**config.mk**
```make
export PLATFORM = ihp-sg13g2
export DESIGN_NAME = wb_burst_master
export DESIGN_NICKNAME = d
export VERILOG_FILES = /design/src/rtl/wb_burst_master.sv
export SDC_FILE = /design/constraint.sdc
export NUM_CORES = 1
export LEC_CHECK = 0
export ABC_CLOCK_PERIOD_IN_PS = 1400
export BUFFER_PORTS_ARGS = -buffer_cell sg13g2_buf_2
export CORE_UTILIZATION = 32
export CTS_CLUSTER_DIAMETER = 50
export DETAILED_ROUTE_END_ITERATION = 8
export GPL_ROUTABILITY_DRIVEN = 1
export GPL_TIMING_DRIVEN = 0
export SYNTH_ARGS = -nofsm -noshare
export SYNTH_HDL_FRONTEND = slang
export SYNTH_SLANG_ARGS = --single-unit
```
**constraint.sdc**
```tcl
create_clock -name clk -period 1.4 [get_ports clk]
set_input_delay 0 -clock clk [delete_from_list [all_inputs] [get_ports clk]]
set_output_delay 0 -clock clk [all_outputs]
set_load 0.05 [all_outputs]
```
**src/rtl/wb_burst_master.sv**
```systemverilog
// wb_burst_master: turns one request (addr/len/sel/we) into a Wishbone B3 incrementing burst.
// Latency: first beat presented the cycle after acceptance; read data appears one cycle after each ack.
// Backpressure: req_ready only in IDLE; write data stalls stb via wr_valid; read data has no backpressure.
// Ports: clk/rst_n; request side req_valid/req_ready/req_we/req_addr/req_len/req_sel;
//        write stream wr_data/wr_valid/wr_ready; read stream rd_data/rd_valid; status done/err;
//        Wishbone master wbm_cyc_o/stb_o/we_o/addr_o/sel_o/cti_o/bte_o/data_o, wbm_data_i/ack_i/err_i.
// Optional watchdog: define WB_MASTER_TIMEOUT_EN to abort a burst after TIMEOUT cycles without ack.
module wb_burst_master #(
  parameter int LEN_BITS = 4,
  parameter int TIMEOUT  = 1023
) (
  input  logic                clk,
  input  logic                rst_n,
  input  logic                req_valid,
  output logic                req_ready,
  input  logic                req_we,
  input  logic [31:2]         req_addr,
  input  logic [LEN_BITS-1:0] req_len,
  input  logic [3:0]          req_sel,
  input  logic [31:0]         wr_data,
  input  logic                wr_valid,
  output logic                wr_ready,
  output logic [31:0]         rd_data,
  output logic                rd_valid,
  output logic                done,
  output logic                err,
  output logic                wbm_cyc_o,
  output logic                wbm_stb_o,
  output logic                wbm_we_o,
  output logic [31:2]         wbm_addr_o,
  output logic [3:0]          wbm_sel_o,
  output logic [2:0]          wbm_cti_o,
  output logic [1:0]          wbm_bte_o,
  output logic [31:0]         wbm_data_o,
  input  logic [31:0]         wbm_data_i,
  input  logic                wbm_ack_i,
  input  logic                wbm_err_i
);

  typedef enum logic [1:0] {
    IDLE = 2'd0,
    XFER = 2'd1,
    FIN  = 2'd2
  } state_t;

  state_t              state;
  logic [31:2]         addr_q;
  logic [LEN_BITS-1:0] len_q;
  logic [LEN_BITS-1:0] cnt_q;
  logic [3:0]          sel_q;
  logic                we_q;

  logic in_xfer;
  logic stb;
  logic beat;
  logic last_beat;
  logic abort;
  logic timeout_hit;

  assign in_xfer = (state == XFER);
  // Writes only strobe when a data word is available; reads strobe every XFER cycle.
  assign stb     = in_xfer & (we_q ? wr_valid : 1'b1);
  // An error on the same edge as an ack wins: that beat does not count.
  assign beat      = stb & wbm_ack_i & ~wbm_err_i;
  assign last_beat = beat & (cnt_q == len_q);
  assign abort     = in_xfer & (wbm_err_i | timeout_hit);

`ifdef WB_MASTER_TIMEOUT_EN
  localparam int TW = $clog2(TIMEOUT + 1);
  logic [TW-1:0] tmr_q;

  // Abort on the edge where the counter would reach TIMEOUT, unless an ack arrives on it.
  assign timeout_hit = in_xfer & ~wbm_ack_i & (tmr_q == TW'(TIMEOUT - 1));

  always_ff @(posedge clk or negedge rst_n) begin
    if (!rst_n) begin
      tmr_q <= '0;
    end else if (!in_xfer || wbm_ack_i) begin
      tmr_q <= '0;
    end else begin
      tmr_q <= tmr_q + TW'(1);
    end
  end
`else
  logic unused_timeout;
  assign timeout_hit    = 1'b0;
  assign unused_timeout = (TIMEOUT != 0);
`endif

  always_comb begin
    wbm_cti_o = 3'b000;
    if (in_xfer && (len_q != '0)) begin
      wbm_cti_o = (cnt_q == len_q) ? 3'b111 : 3'b010;
    end
  end

  assign req_ready  = (state == IDLE);
  assign wbm_cyc_o  = in_xfer;
  assign wbm_stb_o  = stb;
  assign wbm_we_o   = in_xfer & we_q;
  assign wbm_addr_o = addr_q;
  assign wbm_sel_o  = sel_q;
  assign wbm_bte_o  = 2'b00;
  assign wbm_data_o = wr_data;
  assign wr_ready   = in_xfer & we_q & wbm_ack_i;

  always_ff @(posedge clk or negedge rst_n) begin
    if (!rst_n) begin
      state    <= IDLE;
      addr_q   <= '0;
      len_q    <= '0;
      cnt_q    <= '0;
      sel_q    <= '0;
      we_q     <= 1'b0;
      done     <= 1'b0;
      err      <= 1'b0;
      rd_valid <= 1'b0;
      rd_data  <= '0;
    end else begin
      done     <= 1'b0;
      rd_valid <= 1'b0;
      case (state)
        IDLE: begin
          err <= 1'b0;
          if (req_valid) begin
            addr_q <= req_addr;
            len_q  <= req_len;
            sel_q  <= req_sel;
            we_q   <= req_we;
            cnt_q  <= '0;
            state  <= XFER;
          end
        end
        XFER: begin
          if (abort) begin
            state <= FIN;
            done  <= 1'b1;
            err   <= 1'b1;
          end else if (beat) begin
            addr_q <= addr_q + 30'd1;
            cnt_q  <= cnt_q + LEN_BITS'(1);
            if (!we_q) begin
              rd_valid <= 1'b1;
              rd_data  <= wbm_data_i;
            end
            if (last_beat) begin
              state <= FIN;
              done  <= 1'b1;
              err   <= 1'b0;
            end
          end
        end
        FIN: begin
          state <= IDLE;
          err   <= 1'b0;
        end
        default: state <= IDLE;
      endcase
    end
  end

endmodule

```
==> flow_summary.yaml, run 1 <==
synth:
  ys_top_cells_by_area: "dfrbpq_1, mux2_1, o21ai_1"
  syn_area_per_cell_um2: 17.7
  synthFlopType: "dfrbpq_1"
  yosys_register_bits: 80
  synth_top_area_share_pct: 52.5
  syn_area_um2: 7470
  syn_inst: 421
  synth_top_area_cell: "dfrbpq_1"
  synth_cell_type_count: 31
  seq_area_frac_synth_pct: 52.5
  ys.warnings.count: 1
floorplanning:
  io_pins: 220
  core_area_um2: 23000
  die-height_um: 188
  initial_utilization_pct: 32.5
  die-area_um2: 35300
  die_w_um: 188
  tapCellCount: 0
  rows: 40
placed_design:
  dp_hpwl_um: 18400
  port_buffers: 185
  gp_congestion: 0.623
  post-place-ws_ns: -0.597
worst_hold_path:
  min-delay-start: "req_addr[22]"
  worst_hold_path.endpoint: "wbm_addr_o[22]$_DFFE_PN0P_"
  hp-class: "primary input to register"
  holdPathStages: 4
setup_path:
  worstPathMaxFanout: 8
  worstPathBufferInverterCount: 2
  worst_ep_required_time_ns: 1.57
  worstPathArrival_ns: 1.54
  critPathMostFrequentCell: "buf_4"
  timing.rr.start: "wbm_addr_o[2]$_DFFE_PN0P_"
  cp-start-kind: "register"
  max_stage_delay_ns: 0.26
  critPathTopFamily: "simple AND/OR/NAND/NOR gates"
  path_class: "register to register"
  r2r_end: "wbm_addr_o[22]$_DFFE_PN0P_"
  cp_cell_sequence: "buf_4, and4_2, nand3_1, buf_4, nor4_1, nand4_1, nand3b_1"
  crit_slowest_cell: "nor4_1"
  end_kind: "register"
  reg2regPathDepth: 7
  regToRegSetupSlack_ns: 0.02
detailed_routing:
  drc: 0
  drtIter0Drc: 235
  num_vias: 4477
  viasPerCell: 5.82
  postRouteAntennaNets: 0
  drtPass1Iterations: 7
  drt-wirelength-per-cell_um: 32.6
  drt_wl_total_um: 25100
sta:
  worst_pin_slew_ns: 0.293
  slew_headroom_pct: 88.3
  fin_crit_sh_pct: 98.2
  final_max_slew_viol_count: 0
  skew_ns: 0.00519
  post-route-min-period_ns: 1.38
  setup_viol: 0
  finalHoldViolCount: 0
  worst_slack_ns: 0.0248
  drv_fanout: 1
  fmax_ghz: 0.727
global_route:
  grt_max_degree: 17
  grt_pass1_vias: 4672
  grtUsageTotal_pct: 9.27
  overflow: 0
  grt_pass1_wl_um: 36600
  antenna_found_initial: 0
power:
  vdd.ir_drop.worst_uv: 14900
  powerDensity_nw_per_um2: 1110
  p_leak_nw: 790
layout:
  drive_above_1_share_pct: 33.9
  diodes: 0
  syn_to_final_growth_pct: 62.2
  layout.nets: 865
  fin_util_pct: 52.7
  layout_commonest_cell: "buf_2"
  layout_common_cells: "buf_2, buf_1, dfrbpq_1"
cts:
  cts_buffers: 17
  clock_latency_ns: 0.29
  clk_pin_slew_ns: 0.03
  cts_tree: "done"
  clock_tree.buffer_depth: 2
  cts.sinks: 80
  ctsRootBufferMaster: "buf_8"
  htreeDepth: 4
job:
  maxCapViolations: 0
status:
  violations: "fanout limit"
  status: "complete, but fails checks"
[registers in the layout (all words and copies together) (netlist names)]
signal      count
rd_data        32
wbm_addr_o     30
cnt_q           4
len_q           4
wbm_sel_o       4
state           2
done            1
err             1
rd_valid        1
we_q            1
[cells in the mapped netlist (5+ instances only)]
master,n
a21o_1,5
a21oi_1,15
a221oi_1,9
a22oi_1,11
and2_1,11
and3_1,7
buf_1,46
buf_2,5
dfrbpq_1,80
inv_1,21
mux2_1,41
nand2_1,19
nand3_1,22
nand4_1,15
nor2_1,21
nor3_1,15
nor4_1,9
o21ai_1,38
[how the worst max path moves through the flow]
stage,from,endpoint,slack [ns],cells past startpoint
5_1_grt,state[1]$_DFFE_PN0P_,wbm_addr_o[22]$_DFFE_PN0P_,-0.02,13
6_report,wbm_addr_o[2]$_DFFE_PN0P_,wbm_addr_o[22]$_DFFE_PN0P_,0.02,7
2_1_floorplan,wbm_addr_o[4]$_DFFE_PN0P_,wbm_addr_o[31]$_DFFE_PN0P_,0.02,6
3_5_place_dp,state[1]$_DFFE_PN0P_,wbm_addr_o[28]$_DFFE_PN0P_,-0.60,13
4_1_cts,state[1]$_DFFE_PN0P_,wbm_addr_o[28]$_DFFE_PN0P_,-0.007,13
3_3_place_gp,wbm_addr_o[7]$_DFFE_PN0P_,wbm_addr_o[31]$_DFFE_PN0P_,0.002,5
[report_power, final]
part / internal (W) / switching (W)
combinational: 0.00213 / 0.00358
sequential: 0.00455 / 0.000593
clock: 0.00183 / 0.000798
[what timing repair did]
item / CTS / global route
endpoints found under the setup margin: 72 / 59
hold buffers: 72 / 0
setup buffers: 9 / 15
pin swaps: 10 / 8
hold endpoints to repair: 73 / 0
resized for setup: 42 / 23
[worst register-to-register path: cells and delay by family (launching register included)]
kind,cells,stage delay (ns)
buffers and inverters,2,0.20
and+or+nand+nor,5,0.86
DFF,1,0.18
[metal layers]
layer | vias up | global-route usage (%) | routed length (µm)
Metal2 | 2129 | 22.7 | 12500
Metal3 | 125 | 14.9 | 11600
Metal5 | - | 0 | 4
Metal4 | 2 | 0.352 | 941
Metal1 | 2221 | - | -
[cells by family after synthesis]
| group | after synthesis | share of synthesized area [%] |
|---|---|---|
| buf+inv | 79 | 8.40 |
| xor+xnor | 5 | 0.971 |
| mux | 41 | 9.96 |
| simple gates | 137 | 17.5 |
| flops | 80 | 52.5 |
| compound gates | 78 | 10.6 |
| other cells | 1 | 0.0971 |
[stage by stage]
stage / cells / power, W / setup TNS [ns] / hold slack (ns) / instance area (µm²)
global placement: 607 / 0.00989 / 0 / 0.181 / 9170
finish: 769 / 0.0135 / 0 / 0.0136 / 12100
floorplan: 422 / 0.00833 / 0 / 0.0970 / 7490
global route: 769 / 0.0140 / -0.0249 / 0.0160 / 12100
CTS: 755 / 0.0132 / -0.0150 / 0.000492 / 11800
detailed placement: 642 / 0.0101 / -23.81 / 0.180 / 9430
[cell type report]
cell class | count | area (µm²)
fill | 1273 | 10900
sequential | 80 | 3930
timing repair buffer | 316 | 3610
multi-input combinational | 261 | 3000
clock buffer | 32 | 858
buffer | 56 | 577
inverter | 22 | 132
tie | 2 | 14.5
Power figures use the tool's default switching activity.
==> run 2, diff against run 1 <==
CORE_MARGIN = 35   (was default)
==> run 2 against run 1 <==
- the run still ends with fanout limit unresolved
- sequential power barely moved
- total power down 0.74%
- routed wire length up 18%
- critical path depth rose by 1
- sequential cell count stayed put
- die area up 41%
- clock skew is 0.0044 ns higher
- via count is 3.1% higher
- clock power hardly changed
- clock-buffer cell count shrank 1
- critical path type unchanged
- highest routed layer is now Metal4
==> flow_summary.yaml, run 2 (synthesis gave the netlist of run 1 again) <==
status:
  status: "complete, but fails checks"
  violations: "fanout limit"
detailed_routing:
  num_vias: 4618
  drc: 0
  drtIter0Drc: 277
  postRouteAntennaNets: 0
  drtPass1Iterations: 4
  drt-wirelength-per-cell_um: 38.3
  drt_wl_total_um: 29600
  viasPerCell: 5.98
setup_path:
  path_class: "register to register"
  end_kind: "register"
  worst_ep_required_time_ns: 1.55
  regToRegSetupSlack_ns: 0.04
  crit_slowest_cell: "dfrbpq_2"
  reg2regPathDepth: 8
  worstPathMaxFanout: 8
  cp-start-kind: "register"
  cp_cell_sequence: "buf_8, and4_2, nand3_1, buf_2, nor4_2, buf_2, nand3_1, a221oi_1"
  max_stage_delay_ns: 0.19
  worstPathArrival_ns: 1.51
cts:
  clock_tree.buffer_depth: 2
  ctsRootBufferMaster: "buf_8"
  clock_latency_ns: 0.30
  clk_pin_slew_ns: 0.03
  cts.sinks: 80
  cts_tree: "done"
  cts_buffers: 17
  htreeDepth: 4
floorplanning:
  die-area_um2: 49600
  tapCellCount: 0
  core_area_um2: 22500
  initial_utilization_pct: 33.2
  io_pins: 220
  rows: 39
  die-height_um: 223
  die_w_um: 223
global_route:
  antenna_found_initial: 0
  grtUsageTotal_pct: 7.65
  grt_max_degree: 17
  grt_pass1_vias: 4782
  grt_pass1_wl_um: 40400
  overflow: 0
sta:
  setup_viol: 0
  drv_fanout: 1
  fin_crit_sh_pct: 96.9
  fmax_ghz: 0.737
  holdWs_ns: 0.00872
  worst_pin_slew_ns: 0.266
  post-route-min-period_ns: 1.36
  finalHoldViolCount: 0
  skew_ns: 0.00962
  slew_headroom_pct: 89.4
  final_max_slew_viol_count: 0
layout:
  drive_above_1_share_pct: 33.4
  top_register: "rd_data"
  layout_commonest_cell: "buf_2"
  diodes: 0
  layout_common_cells: "buf_2, buf_1, dfrbpq_1"
  nFillCells: 1197
  fin_area_um2: 12000
  layout.nets: 869
  syn_to_final_growth_pct: 60.7
  largest_reg_flops: 32
power:
  powerDensity_nw_per_um2: 1110
  p_leak_nw: 769
  vdd.ir_drop.worst_uv: 10200
placed_design:
  dpl_cell_area_um2: 9420
  dp_hpwl_um: 23200
  gp_congestion: 0.660
  port_buffers: 185
worst_hold_path:
  hp-class: "primary input to register"
  holdPathStages: 4
job:
  maxCapViolations: 0
[run 2: area by class of cell]
type	instances	area [µm²]	share of cell area, %
timing repair buffer	321	3590	29.9
buffer	55	499	4.15
sequential	80	3930	32.7
tie	2	14.5	0.121
multi-input combinational	261	3000	25.0
clock buffer	31	851	7.09
inverter	22	125	1.04
[run 2: per-stage QoR]
step / util (%) / total power [W] / setup WS (ns) / setup TNS, ns / instances
finish: 53.4 / 0.0134 / 0.0434 / 0 / 772
global route: 53.4 / 0.0139 / -0.0260 / -0.0819 / 772
CTS: 52.1 / 0.0132 / 0.00211 / 0 / 753
detailed placement: 41.9 / 0.0102 / -0.533 / -22.76 / 641
global placement: 40.8 / 0.0100 / 0.0239 / 0 / 607
floorplan: - / 0.00833 / 0.0206 / 0 / 422
[run 2: final timing paths]
path / to / startpoint
min reg2reg: err$_DFFE_PN0P_ / state[0]$_DFFE_PN0P_
min: wbm_addr_o[30]$_DFFE_PN0P_ / req_addr[30]
max in group asynchronous: rd_data[7]$_DFFE_PN0P_ / rst_n
max: wbm_addr_o[26]$_DFFE_PN0P_ / wbm_addr_o[2]$_DFFE_PN0P_
max reg2reg: wbm_addr_o[26]$_DFFE_PN0P_ / wbm_addr_o[2]$_DFFE_PN0P_
min in group asynchronous: wbm_addr_o[27]$_DFFE_PN0P_ / rst_n
[run 2: report_power, final]
group / total (W) / internal, W / switching, W
Clock: 0.00261 / 0.00182 / 0.000791
Sequential: 0.00515 / 0.00455 / 0.000599
Combinational: 0.00561 / 0.00199 / 0.00362
[run 2: layer usage]
layer	track usage [%]	routed length [µm]
Metal2	17.6	14400
Metal3	13.3	14300
Metal4	0.115	936
Metal5	0	0
[run 2: timing repair]
action	CTS	global route
resized for setup	37	21
hold buffers	72	0
setup endpoints to repair	73	56
pin swaps	8	12
endpoints found under the hold margin	73	0
setup buffers	9	21
[run 2: worst max-delay path, delay by kind of cell, from the launching register on]
kind	cells	cell delay (ns)
AOI/OAI and AO/OA	1	0.16
and+or+nand+nor	4	0.51
DFF	1	0.19
buffers and inverters	3	0.34
==> run 3, diff against run 2 <==
CORE_UTILIZATION = 45   (was 32)
PLACE_DENSITY = 0.78   (was default)
==> run 3 against run 2 <==
- the run still ends with fanout limit unresolved
- sequential share of layout area up 0.78 points
- global-route usage rose by 1.6 points
- core utilization is 20 points higher
- hold slack improved by 0.14 ns
- via count is 0.80% lower
- setup slack gained 0.025 ns
- combinational power is 1% higher
- routed wire length fell by 3.2%
- sequential cell count is the same
- die area fell by 20%
- maximum frequency grew 1.9%
- non-clock buffer count shrank 2
- critical path type unchanged
- critical endpoint is now wbm_addr_o[31]$_DFFE_PN0P_
- largest power group unchanged
==> flow_summary.yaml, run 3 (synthesis gave the netlist of run 1 again) <==
worst_hold_path:
  hp-class: "primary input to asynchronous set/reset pin"
setup_path:
  end_kind: "register"
  worst_ep_required_time_ns: 1.60
  worstPathArrival_ns: 1.53
  worstPathMaxFanout: 8
  cp-start-kind: "register"
  critPathMostFrequentCell: "nand4_1"
  critPathTopFamily: "simple AND/OR/NAND/NOR gates"
  max_stage_delay_ns: 0.21
  path_class: "register to register"
  crit_slowest_cell: "and4_2"
  worstPathBufferInverterCount: 2
  cp_cell_sequence: "buf_8, and4_2, nand4_1, buf_2, nor4_2, nand3b_1, nand4_1"
global_route:
  grt_pass1_wl_um: 39400
  antenna_found_initial: 0
  overflow: 0
  metal4_usage_pct: 0.499
  grt_max_degree: 17
  top_usage_layer: "Metal2"
  use_metal3_pct: 16.2
  grtUsageTotal_pct: 9.23
  grt_pass1_vias: 4691
  grtUsagemetal2_pct: 20.6
floorplanning:
  core_area_um2: 16000
  tapCellCount: 0
  die-height_um: 199
  initial_utilization_pct: 46.6
  die_w_um: 199
  rows: 33
  io_pins: 220
  die-area_um2: 39500
layout:
  nFillCells: 653
  drive_above_1_share_pct: 34.2
  fin_cells: 770
  syn_to_final_growth_pct: 56.9
  layout.nets: 867
  layout_commonest_cell: "buf_2"
  layout_common_cells: "buf_2, buf_1, dfrbpq_1"
  largest_reg_flops: 32
  top_register: "rd_data"
  diodes: 0
cts:
  clock_tree.buffer_depth: 2
  ctsRootBufferMaster: "buf_4"
  cts_tree: "done"
  cts.sinks: 80
  clk_pin_slew_ns: 0.03
  htreeDepth: 4
  clock_latency_ns: 0.33
  cts_buffers: 17
sta:
  rsz0062_at_grt: "true"
  worst_pin_slew_ns: 0.259
  skew_ns: 0.00371
  fin_crit_sh_pct: 95.1
  holdWs_ns: 0.147
  setup_viol: 0
  slew_headroom_pct: 89.7
  post-route-min-period_ns: 1.33
  fin_setup_tns_ns: 0
  final_max_slew_viol_count: 0
  finalHoldViolCount: 0
  fmax_ghz: 0.751
  drv_fanout: 1
detailed_routing:
  drt_wl_total_um: 28600
  drc: 0
  num_vias: 4581
  postRouteAntennaNets: 0
  viasPerCell: 5.95
  drt-wirelength-per-cell_um: 37.2
  drtPass1Iterations: 4
  drtIter0Drc: 275
power:
  powerDensity_nw_per_um2: 1060
  p_leak_nw: 390
  power_w: 0.0124
  vdd.ir_drop.worst_uv: 20900
status:
  status: "complete, but fails checks"
  violations: "fanout limit"
placed_design:
  placed_cells: 642
  gp_congestion: 0.633
  port_buffers: 185
  dp_hpwl_um: 22000
job:
  maxCapViolations: 0
## run 3: changes by cell type in the layout (fill, tap and decap cells not counted), moves of 4 or more
| cell | previous run | this run |
|---|---|---|
| buf_1 | 98 | 93 |
| buf_16 | 17 | 1 |
| buf_2 | 191 | 195 |
| buf_4 | 15 | 8 |
| buf_8 | 14 | 35 |
## run 3: where the power goes
part	internal, W	switching, W	total (W)
logic	0.00204	0.00363	0.00567
registers	0.00454	0.000599	0.00514
clock network	0.000972	0.000612	0.00158
total	0.00755	0.00484	0.0124
## run 3: routing by layer
layer	part of all wire (%)	routed length (µm)
Metal3	49	14000
Metal2	46	13200
Metal4	5.0	1440
Metal5	0	0
## run 3: final timing paths
path	start	endpoint	slack, ns	depth (start not counted)
worst max-delay path	wbm_addr_o[2]$_DFFE_PN0P_	wbm_addr_o[31]$_DFFE_PN0P_	0.07	7
min in group clk	wbm_ack_i	wbm_addr_o[30]$_DFFE_PN0P_	0.16	4
max in group asynchronous	rst_n	rd_data[24]$_DFFE_PN0P_	0.50	6
worst max register to register	wbm_addr_o[2]$_DFFE_PN0P_	wbm_addr_o[31]$_DFFE_PN0P_	0.07	7
worst min register to register	state[0]$_DFFE_PN0P_	err$_DFFE_PN0P_	0.31	2
worst min-delay path	rst_n	wbm_addr_o[30]$_DFFE_PN0P_	0.15	3
## run 3: timing repair
action / 4_1_cts / 5_1_grt
gates resized for setup: 39 / 31
hold buffers: 73 / 0
endpoints found under the hold margin: 75 / 0
endpoints found under the setup margin: 74 / 58
setup buffers: 14 / 13
pin swaps: 9 / 13
## run 3: final cells by class
type	instances	area (µm²)	area share, %
tie	2	14.5	0.124
inverter	22	132	1.13
clock buffer	31	494	4.21
sequential	80	3920	33.5
buffer	55	497	4.24
multi-input combinational	261	3030	25.8
timing repair buffer	319	3630	31.0
## run 3: worst min-delay path: cells and delay by family
family / cells / cell delay, ns
buffers and inverters: 3 / 0.34
## run 3: through the flow
step	utilization (%)	area, µm²	setup slack (ns)
2_1_floorplan	-	7490	0.0206
6_report	73.1	11700	0.0687
3_3_place_gp	57.2	9170	-0.00524
3_5_place_dp	58.7	9430	-0.541
4_1_cts	71.4	11500	0.00175
5_1_grt	73.1	11700	-0.00743
